### src/rtl/fetch_sequencer.sv
// PC / IF-ID sequencing controller: stalls, redirect squash and halt drain.
// Optional perf counters are built only when FETCH_PERF_EN is defined.
module fetch_sequencer #(
   parameter int FLUSH_CYCLES = 1,
   parameter int DRAIN_CYCLES = 3
) (
   input  logic        CLK,
   input  logic        nRST,
   input  logic        ihit,
   input  logic        dhit,
   input  logic        dmem_req,
   input  logic        load_stall,
   input  logic        jump_req,
   input  logic        branch_taken,
   input  logic        halt_req,
   output logic        pcEN,
   output logic        jumpmux,
   output logic        branchmux,
   output logic        ifid_en,
   output logic        ifid_flush,
   output logic        halted,
   output logic [31:0] stall_cnt,
   output logic [31:0] flush_cnt
);

   typedef enum logic [2:0] {IDLE, FETCH, MEMWAIT, FLUSH, DRAIN, HALT} state_t;

   localparam logic [2:0] FLUSH_LD = 3'(FLUSH_CYCLES - 1);
   localparam logic [3:0] DRAIN_LD = 4'(DRAIN_CYCLES);

   state_t     state, nxt_state;
   logic [2:0] fcnt, nxt_fcnt;
   logic [3:0] dcnt, nxt_dcnt;
   logic       mem_pend;

   assign mem_pend = dmem_req & ~dhit;

   always_comb begin
      nxt_state  = state;
      nxt_fcnt   = fcnt;
      nxt_dcnt   = dcnt;
      pcEN       = 1'b0;
      jumpmux    = 1'b0;
      branchmux  = 1'b0;
      ifid_en    = 1'b0;
      ifid_flush = 1'b0;
      case (state)
         IDLE: nxt_state = FETCH;
         FETCH: begin
            if (mem_pend) begin
               nxt_state = MEMWAIT;
            end else if (halt_req) begin
               ifid_flush = 1'b1;
               nxt_dcnt   = DRAIN_LD;
               nxt_state  = DRAIN;
            end else if (load_stall || !ihit) begin
               nxt_state = FETCH;
            end else if (jump_req || branch_taken) begin
               pcEN       = 1'b1;
               jumpmux    = jump_req;
               branchmux  = branch_taken & ~jump_req;
               ifid_flush = 1'b1;
               nxt_fcnt   = FLUSH_LD;
               if (FLUSH_CYCLES > 1) nxt_state = FLUSH;
            end else begin
               pcEN    = 1'b1;
               ifid_en = 1'b1;
            end
         end
         MEMWAIT: if (dhit) nxt_state = FETCH;
         // wrong-path redirect/halt requests are ignored while squashing
         FLUSH: begin
            ifid_flush = 1'b1;
            pcEN       = ihit;
            if (ihit) begin
               nxt_fcnt = fcnt - 3'd1;
               if (fcnt <= 3'd1) nxt_state = FETCH;
            end
         end
         DRAIN: begin
            ifid_flush = 1'b1;
            if (!mem_pend) begin
               nxt_dcnt = dcnt - 4'd1;
               if (dcnt <= 4'd1) nxt_state = HALT;
            end
         end
         HALT:    nxt_state = HALT;
         default: nxt_state = IDLE;
      endcase
   end

   always_ff @(posedge CLK or negedge nRST) begin
      if (!nRST) begin
         state  <= IDLE;
         fcnt   <= '0;
         dcnt   <= '0;
         halted <= 1'b0;
      end else begin
         state  <= nxt_state;
         fcnt   <= nxt_fcnt;
         dcnt   <= nxt_dcnt;
         halted <= halted | (nxt_state == HALT);
      end
   end

`ifdef FETCH_PERF_EN
   always_ff @(posedge CLK or negedge nRST) begin
      if (!nRST) begin
         stall_cnt <= '0;
         flush_cnt <= '0;
      end else if (state != HALT) begin
         if ((state == FETCH || state == MEMWAIT) && !pcEN) stall_cnt <= stall_cnt + 32'd1;
         if (ifid_flush && state != DRAIN) flush_cnt <= flush_cnt + 32'd1;
      end
   end
`else
   assign stall_cnt = '0;
   assign flush_cnt = '0;
`endif

endmodule
### config.mk
export PLATFORM = ihp-sg13g2
export DESIGN_NAME = fetch_sequencer
export DESIGN_NICKNAME = d
export VERILOG_FILES = /design/src/rtl/fetch_sequencer.sv
export SDC_FILE = /design/constraint.sdc
export NUM_CORES = 1
export LEC_CHECK = 0
export BUFFER_PORTS_ARGS = -buffer_cell sg13g2_buf_1
export CAP_MARGIN = 20
export CORE_MARGIN = 18
export CORE_UTILIZATION = 40
export CTS_BUF_LIST = sg13g2_buf_4
export DETAILED_ROUTE_END_ITERATION = 6
export GPL_TIMING_DRIVEN = 0
export PLACE_DENSITY_LB_ADDON = 0.12
export REMOVE_ABC_BUFFERS = 1
export SKIP_CTS_REPAIR_TIMING = 1
export SYNTH_ARGS = -nofsm -noshare
export SYNTH_HDL_FRONTEND = slang
export SYNTH_SLANG_ARGS = --single-unit
### constraint.sdc
create_clock -name CLK -period 1 [get_ports CLK]
set_clock_uncertainty 0.1 [all_clocks]
set_input_delay 0.1 -clock CLK [delete_from_list [all_inputs] [get_ports CLK]]
set_output_delay 0.1 -clock CLK [all_outputs]
set_load 0.01 [all_outputs]
==> summary.txt, run 1 <==
STA
  – Final setup vio count: 12
  – Worst slew pin tran: 0.240 ns
  – Min cycle time layout: 1.22 ns
  – Fmax: 0.821 GHz
  – Worst hold slack: 0.0609 ns
  – Max-slew headroom: 90.4%
  – Final Hold Fails: 0
  – Fin crit share: 122%
  – Setup WS post-layout: -0.218 ns
  – Final slew viol count: 0
  – Setup TNS Final: -1.27 ns
  – Unrepaired setup endpoints after global routing: yes
  – Max-fanout violation count: 0

Detailed routing
  – DRT iter0 DRCs: 134
  – DR vias: 847
  – Vias/cell: 4.55
  – Drt wl/cell: 22.6 um
  – TritonRoute pass-1 iters: 4
  – # DRC: 0
  – Routed Antenna Nets: 0
  – Post-Route WL: 4.21 mm

Clock tree
  – Worst-Skew Late Latency: 0.17 ns
  – Clock root buffer: buf_4
  – Clock transition at path regs: 0.04 ns
  – Clock sinks: 11
  – Max Buffers Root-to-Sink: 2
  – CTS tree: done
  – CTS Buf Count: 3
  – CTS H-tree depth: 1

Final layout
  – Commonest non-fill, non-tap cell in the layout: tielo
  – Area delta synth->final: 18.1%
  – Share of cells above drive strength 1: 11.3%
  – Most frequent cells in the layout: tielo, buf_1, o21ai_1
  – Nets: 196
  – Diode count: 0

Yosys
  – Synth Warn #: 1
  – Cell accounting for the most synthesized area: dfrbpq_1
  – Synth top area cells: dfrbpq_1, buf_1, o21ai_1
  – Synth unique cells: 23
  – #FFs+latches synth: 11
  – Avg Cell Area, Syn: 11.3 um2
  – Mapped cell area: 1750 um2
  – Syn Inst Count: 154
  – Top-area cell type share of the netlist area: 30.9%
  – Share of the yosys chip area belonging to registers: 30.9%

Setup path
  – Startpoint types: flip-flop
  – Kind of critical path: reg -> out
  – Worst EP arrival: 1.02 ns
  – R2R Setup Slk: -0.12 ns
  – CP endpoint kind: output port
  – Critical-path maximum fanout: 6
  – Worst path required time: 0.80 ns

Floorplanning
  – Die X: 102 um
  – # IOs: 79
  – Starting Density: 41.3%
  – Die Span Y: 102 um
  – CORE AREA: 4230 um2
  – Rows: 17
  – N_taps: 0
  – Die area: 10400 um2

Global routing
  – First-pass GRT wire length: 5.82 mm
  – Initial antenna violation count: 0
  – Grt total ovfl: 0
  – Largest net degree at the start of global routing: 9
  – Gr usage total: 5.13%
  – Vias in the first global route: 812

Min path
  – Hold crit path type: in -> reg

Pwr
  – Peak supply drop: 2.44 mV
  – Leakage: 140 nW
  – Pwr per Cell Area: 543 nW/um2

Run
  – Number of max-cap violations: 0

Placed design
  – Dpl hpwl: 3.51 mm
  – GP Congestion: 0.584
  – Port-buffer cells: 14

Status
  – Outcome: finished with violations
  – Failing checks: setup timing
cell type report:
type,count,area (um2)
fillers,259,2160
multi-input cells,67,688
flip-flops and latches,11,543
tie cells,64,464
repair buffers,31,267
inverters,9,50.8
clock buffers,3,43.5
clock inverters,1,5.44
worst paths after layout:
check                      startpoint  cells after the start         to
max                          state[0]                      6  branchmux
min                          halt_req                      3   state[2]
max reg2reg                  state[0]                      7    dcnt[3]
min reg2reg                    halted                      1     halted
max in group asynchronous        nRST                      2    dcnt[2]
min in group asynchronous        nRST                      1   state[0]
Yosys cell counts:
cell / n
nor4_1: 3
nor2_1: 9
nand3b_1: 3
a221oi_1: 2
or2_1: 1
and4_1: 1
mux2_1: 1
a21oi_1: 7
nand2_1: 2
nor2b_1: 4
buf_1: 65
inv_1: 9
nand2b_1: 8
and2_1: 1
or3_1: 1
tielo: 1
o21ai_1: 10
a22oi_1: 2
a21o_1: 5
nor3_1: 6
dfrbpq_1: 11
nand3_1: 1
buf_8: 1
through the flow:
step	total power, mW	utilization (%)	instance area [um2]	cells	setup WS, ns
CTS	1.11	44.7	1890	173	-0.350
global route	1.18	48.8	2060	186	-0.284
finish	1.12	48.8	2060	186	-0.218
global placement	0.896	42.8	1810	165	-0.0887
floorplan	0.856	-	1710	151	0.0280
detailed placement	0.904	43.5	1840	169	-0.169
critical path: stages (launching register included):
cell      delay, ns
dfrbpq_2       0.20
buf_8          0.08
nand3b_1       0.09
buf_4          0.10
or3_1          0.19
nor3_2         0.09
buf_2          0.11
where the power goes:
part	total, mW	internal [mW]	switching, mW
logic	0.203	0.0644	0.138
registers	0.713	0.676	0.0367
clock network	0.204	0.113	0.0911
state kept, by name, summed over array words and instances (netlist names):
register  flops
dcnt          4
fcnt          3
state         3
halted        1
logic make-up after synthesis:
family / after synthesis / share of synthesized area [%]
AOI/OAI and AO/OA: 26 / 15.4
muxes: 1 / 1.04
and+or+nand+nor: 40 / 21.1
buffers and inverters: 75 / 31.2
other: 1 / 0.416
DFF: 11 / 30.9
layer usage:
metal | vias up | track usage, % | wire [um]
Metal2 | 363 | 13.0 | 2240
Metal1 | 454 | - | -
Metal3 | 30 | 8.15 | 1810
Metal5 | - | 0 | 0
Metal4 | 0 | 0.0467 | 156
Power figures use the tool's default switching activity.
==> run 2: changes to the inputs <==
--- a/config.mk
+++ b/config.mk
@@ -14,6 +14,7 @@
 export GPL_TIMING_DRIVEN = 0
 export PLACE_DENSITY_LB_ADDON = 0.12
 export REMOVE_ABC_BUFFERS = 1
+export SETUP_SLACK_MARGIN = 0.02
 export SKIP_CTS_REPAIR_TIMING = 1
 export SYNTH_ARGS = -nofsm -noshare
 export SYNTH_HDL_FRONTEND = slang
==> constraint.sdc (replaced) <==
create_clock -name CLK -period 1 [get_ports CLK]
set_clock_uncertainty 0.1 [all_clocks]
set_input_delay 0.05 -clock CLK [delete_from_list [all_inputs] [get_ports CLK]]
set_output_delay 0.05 -clock CLK [all_outputs]
set_load 0.01 [all_outputs]
==> run 2 against run 1 <==
The flow still finishes with violations (setup timing). Critical endpoint unchanged. Hold slack got worse by 0.046 ns. Maximum frequency increased by 4.3%. Largest power group unchanged. Sequential power about the same. Critical path type unchanged.
==> summary.txt, run 2 (same netlist as run 1, synthesis figures left out) <==
Status
  – Outcome: finished with violations
  – Failing checks: setup timing

STA
  – Final setup vio count: 11 (-1)
  – Max-fanout violation count: 0 (unchanged)
  – Worst slew pin tran: 0.244 ns (+0.00475 ns)
  – Unrepaired setup endpoints after global routing: yes
  – Final Hold Fails: 0 (unchanged)
  – Min cycle time layout: 1.17 ns (-0.0507 ns)
  – Setup TNS Final: -1.07 ns (+0.200 ns)
  – Fin crit share: 117% (-5.1 points)
  – Setup WS post-layout: -0.168 ns (+0.0507 ns)
  – Max-slew headroom: 90.3% (-0.19 points)
  – Fmax: 0.856 GHz (+4.3%)
  – Final slew viol count: 0 (unchanged)

Floorplanning
  – Die area: 10400 um2 (unchanged)
  – CORE AREA: 4230 um2 (unchanged)
  – Rows: 17 (unchanged)
  – Starting Density: 41.3% (unchanged)
  – Die Span Y: 102 um (unchanged)
  – Die X: 102 um (unchanged)
  – N_taps: 0 (unchanged)
  – # IOs: 79 (unchanged)

Clock tree
  – Clock sinks: 11 (unchanged)
  – Max Buffers Root-to-Sink: 2 (unchanged)
  – CTS H-tree depth: 1 (unchanged)
  – CTS tree: done
  – CTS Buf Count: 3 (unchanged)
  – Clock transition at path regs: 0.04 ns (about the same)
  – Worst-Skew Late Latency: 0.17 ns (about the same)
  – Clock root buffer: buf_4

Pwr
  – Pwr per Cell Area: 546 nW/um2 (+0.39%)
  – Peak supply drop: 2.46 mV (+0.85%)
  – Leakage: 140 nW (-0.55%)

Placed design
  – Port-buffer cells: 14 (unchanged)
  – Placed cells: 169 (unchanged)
  – GP Congestion: 0.584 (unchanged)
  – Dpl hpwl: 3.51 mm (unchanged)
  – Area after DPL: 1840 um2 (unchanged)

Detailed routing
  – TritonRoute pass-1 iters: 4 (unchanged)
  – Metal3 wire length: 1.82 mm (+0.11%)
  – Vias/cell: 4.56 (+0.18%)
  – Metal2 wire length: 2.27 mm (+1.3%)
  – WL Metal4: 134 um (-14%)
  – Routed Antenna Nets: 0 (unchanged)
  – DR top layer: Metal4
  – Drt wl/cell: 22.8 um (+0.76%)
  – Post-Route WL: 4.22 mm (+0.21%)
  – DR vias: 844 (-0.35%)
  – DRT iter0 DRCs: 132 (-1.5%)
  – # DRC: 0 (unchanged)

Global routing
  – First-pass GRT wire length: 5.82 mm (unchanged)
  – Initial antenna violation count: 0 (unchanged)
  – Largest net degree at the start of global routing: 9 (unchanged)
  – Vias in the first global route: 812 (unchanged)
  – Gr usage total: 5.13% (unchanged)
  – Grt total ovfl: 0 (unchanged)

Final layout
  – Register area: 543 um2 (unchanged)
  – Share of cells above drive strength 1: 12.4% (+1.1 points)
  – Largest reg by FF count: dcnt
  – Diode count: 0 (unchanged)
  – Final core occ: 48.7% (about the same)
  – Post-Layout Inst Area: 2060 um2 (about the same)
  – Area of the multi-input gates: 691 um2 (+0.53%)
  – Commonest non-fill, non-tap cell in the layout: tielo
  – Nets: 195 (-0.51%)
  – Area delta synth->final: 18.0% (about the same)
  – Biggest regs: dcnt (4), fcnt (3), state (3)
  – Max FFs per register: 4 (unchanged)
  – Most frequent cells in the layout: tielo, buf_1, o21ai_1
  – Fillcell total: 264 (+1.9%)
  – Non-Filler Instances: 185 (-0.54%)

Setup path
  – Crit-path leading delay family: simple AND/OR/NAND/NOR gates
  – Worst path required time: 0.85 ns (+0.05 ns)
  – Kind of critical path: reg -> out
  – Crit-path max cell delay: 0.20 ns (about the same)
  – Cell Chain, Critical Path: buf_8, nand3b_1, buf_4, or3_1, nor3_2, buf_2
  – Worst EP arrival: 1.02 ns (about the same)
  – Worst path slowest cell: dfrbpq_2
  – CP endpoint kind: output port
  – Startpoint types: flip-flop
  – Critical-path maximum fanout: 6 (unchanged)
  – Count of buffer and inverter cells on the critical path: 3 (unchanged)

Min path
  – Hold crit path type: in -> reg

Run
  – Number of max-cap violations: 0 (unchanged)
## run 2: layout make-up
class                      count  share of cell area, %
clock buffer                   3                   2.11
inverter                       9                   2.47
sequential                    11                   26.3
clock inverter                 1                  0.264
timing repair buffer          30                   12.7
multi-input combinational     67                   33.6
tie                           64                   22.6
## run 2: worst paths after layout
path                       depth (start not counted)         to  startpoint  slack [ns]
min                                                3   state[2]    halt_req        0.02
max in group asynchronous                          2    dcnt[2]        nRST        0.47
min in group asynchronous                          1   state[0]        nRST        0.04
max reg2reg                                        7    dcnt[3]    state[0]       -0.13
min reg2reg                                        1     halted      halted        0.18
max                                                6  branchmux    state[0]       -0.17
## run 2: layer usage
metal	global-route usage (%)	vias to the layer above
Metal3	8.15	27
Metal1	-	450
Metal5	0	-
Metal4	0.0467	0
Metal2	13.0	367
## run 2: where the power goes
| part | switching (mW) | internal (mW) | total, mW |
|---|---|---|---|
| combinational | 0.141 | 0.0651 | 0.206 |
| sequential | 0.0367 | 0.676 | 0.713 |
| clock | 0.0910 | 0.113 | 0.204 |
| total | 0.269 | 0.854 | 1.12 |
## run 2: tightest hold or removal path, stage by stage
cell,delay (ns)
buf_1,0.09
nand3_1,0.06
a21oi_1,0.06
## run 2: per-stage QoR
stage,setup WS (ns),total power [mW],hold WS [ns]
CTS,-0.300,1.11,0.0126
global placement,-0.0887,0.896,0.173
finish,-0.168,1.12,0.0151
detailed placement,-0.169,0.904,0.176
global route,-0.208,1.18,0.0379
floorplan,0.0280,0.856,0.0387
==> run 3: changes to the inputs <==
--- a/config.mk
+++ b/config.mk
@@ -13,9 +13,9 @@
 export DETAILED_ROUTE_END_ITERATION = 6
 export GPL_TIMING_DRIVEN = 0
 export PLACE_DENSITY_LB_ADDON = 0.12
-export REMOVE_ABC_BUFFERS = 1
 export SETUP_SLACK_MARGIN = 0.02
 export SKIP_CTS_REPAIR_TIMING = 1
+export SLEW_MARGIN = 25
 export SYNTH_ARGS = -nofsm -noshare
 export SYNTH_HDL_FRONTEND = slang
 export SYNTH_SLANG_ARGS = --single-unit
==> run 3 against run 2 <==
The run still ends with setup timing unresolved. Non-clock buffer count grew 58. Critical path depth shrank 1. Total power grew 6.2%. Maximum frequency shrank 0.25%. Sequential share of layout area shrank 4.5 points. Die area is the same. Setup slack lost 0.0030 ns. Global-route usage grew 0.69 points. Largest power group unchanged. Combinational power grew 28%. Clock power grew 4%. Hold slack lost 0.0060 ns.
==> summary.txt, run 3 (same netlist as run 1, synthesis figures left out) <==
Clock tree
  – Max Buffers Root-to-Sink: 2 (unchanged)
  – CTS H-tree depth: 1 (unchanged)
  – CTS tree: done
  – Clock transition at path regs: 0.04 ns (about the same)
  – Worst-Skew Late Latency: 0.17 ns (about the same)
  – Clock root buffer: buf_4
  – CTS Buf Count: 3 (unchanged)
  – Clock sinks: 11 (unchanged)

Run
  – Number of max-cap violations: 0 (unchanged)

Setup path
  – Worst path required time: 0.85 ns (about the same)
  – Startpoint types: flip-flop
  – Critical-path maximum fanout: 5 (-1)
  – Worst EP arrival: 1.02 ns (about the same)
  – Kind of critical path: reg -> out
  – CP endpoint kind: output port

Floorplanning
  – Rows: 17 (unchanged)
  – CORE AREA: 4230 um2 (unchanged)
  – Starting Density: 41.3% (unchanged)
  – Die X: 102 um (unchanged)
  – Die Span Y: 102 um (unchanged)
  – N_taps: 0 (unchanged)
  – # IOs: 79 (unchanged)
  – Die area: 10400 um2 (unchanged)

Final layout
  – Diode count: 0 (unchanged)
  – Register area: 544 um2 (+0.33%)
  – Fillcell total: 238 (-9.8%)
  – Area of the multi-input gates: 697 um2 (+0.79%)
  – Nets: 253 (+30%)
  – Share of cells above drive strength 1: 9.05% (-3.4 points)
  – Final core occ: 58.9% (+10 points)
  – Most frequent cells in the layout: buf_1, tielo, o21ai_1, inv_1, nor2_1
  – Commonest non-fill, non-tap cell in the layout: buf_1
  – Max FFs per register: 4 (unchanged)
  – Area delta synth->final: 42.5%
  – Biggest regs: dcnt (4), fcnt (3), state (3)
  – Largest reg by FF count: dcnt

STA
  – Setup TNS Final: -1.05 ns (+0.0156 ns)
  – Fmax: 0.854 GHz (-0.25%)
  – Unrepaired setup endpoints after global routing: yes
  – Final setup vio count: 10 (-1)
  – Max-fanout violation count: 0 (unchanged)
  – Max-slew headroom: 90.1% (-0.19 points)
  – Min cycle time layout: 1.17 ns (+0.00295 ns)
  – Fin crit share: 117% (+0.30 points)
  – Worst slew pin tran: 0.249 ns (+0.00467 ns)
  – Worst hold slack: 0.00910 ns (-0.00600 ns)
  – Setup WS post-layout: -0.171 ns (-0.00295 ns)
  – Final slew viol count: 0 (unchanged)
  – Final Hold Fails: 0 (unchanged)

Pwr
  – Pwr per Cell Area: 480 nW/um2 (-12%)
  – Net Sw Power: 0.296 mW (+10%)
  – Share of power burned in the clock network: 17.8% (-0.4 points)
  – Internal: 0.896 mW (+4.9%)
  – Sequential share of power: 60.1% (-3.3 points)
  – Peak supply drop: 6.30 mV (+160%)
  – Comb pwr share: 22.1% (+3.7 points)
  – Switching Fraction: 24.8% (+0.90 points)
  – Leakage: 119 nW (-15%)

Global routing
  – Vias in the first global route: 1036 (+28%)
  – Grt total ovfl: 0 (unchanged)
  – First-pass GRT wire length: 6.72 mm (+15%)
  – Initial antenna violation count: 0 (unchanged)
  – Largest net degree at the start of global routing: 9 (unchanged)
  – Gr usage total: 5.83% (+0.69 points)

Status
  – Failing checks: setup timing
  – Outcome: finished with violations

Detailed routing
  – DR vias: 1007 (+19%)
  – TritonRoute pass-1 iters: 4 (unchanged)
  – Vias/cell: 4.14 (-9.2%)
  – Metal2 wire length: 2.56 mm (+13%)
  – Drt wl/cell: 18.6 um (-19%)
  – DRT iter0 DRCs: 52 (-61%)
  – # DRC: 0 (unchanged)
  – Metal3 wire length: 1.77 mm (-2.8%)
  – Routed Antenna Nets: 0 (unchanged)
  – WL Metal4: 183 um (+37%)
  – Post-Route WL: 4.51 mm (+6.9%)

Placed design
  – GP Congestion: 0.581 (-0.53%)
  – Post-Place Setup Slack: -0.239 ns (-0.0692 ns)
  – Port-buffer cells: 14 (unchanged)
  – Dpl hpwl: 3.80 mm (+8.2%)

Min path
  – Hold crit path type: in -> reg
## run 3: worst max-delay path: stages, from the launching register on
cell	delay, ns
dfrbpq_2	0.20
buf_8	0.08
nand3b_1	0.13
or3_1	0.22
nor3_2	0.11
buf_2	0.11
## run 3: worst paths after layout
check / startpoint / endpoint / slack (ns) / depth (start not counted)
worst max-delay path: state[0] / ifid_en / -0.17 / 5
min in group asynchronous: nRST / state[1] / 0.02 / 1
worst min-delay path: halt_req / state[2] / 0.009 / 3
worst max register to register: state[0] / dcnt[2] / -0.12 / 7
worst min register to register: halted / halted / 0.20 / 1
max in group asynchronous: nRST / dcnt[2] / 0.47 / 2
## run 3: area by class of cell
type	instances	area share [%]
Multi-Input combinational cell	67	28.0
Sequential cell	11	21.9
Buffer	65	19.0
Tie cell	64	18.7
Clock inverter	1	0.219
Clock buffer	3	1.75
Inverter	9	2.04
Timing Repair Buffer	23	8.39
## run 3: power by group through the flow
stage	Combinational [mW]	Clock (mW)	Sequential [mW]
finish	0.264	0.212	0.717
global route	0.299	0.237	0.725
CTS	0.234	0.217	0.710
detailed placement	0.232	0	0.718
global placement	0.225	0	0.716
floorplan	0.195	0	0.709
## run 3: routing by layer
metal	track usage [%]	vias to the layer above	part of all wire (%)
Metal1	-	564	-
Metal2	15.7	412	57
Metal5	0	-	0
Metal3	8.22	31	39
Metal4	0.514	0	4.1
## run 3: through the flow
step                      cells  total power, mW  area, um2
after global placement      231            0.941       2300
after floorplan             217            0.905       2200
after global routing        243             1.26       2490
final                       243             1.19       2490
after detailed placement    234            0.950       2330
after CTS                   238             1.16       2380
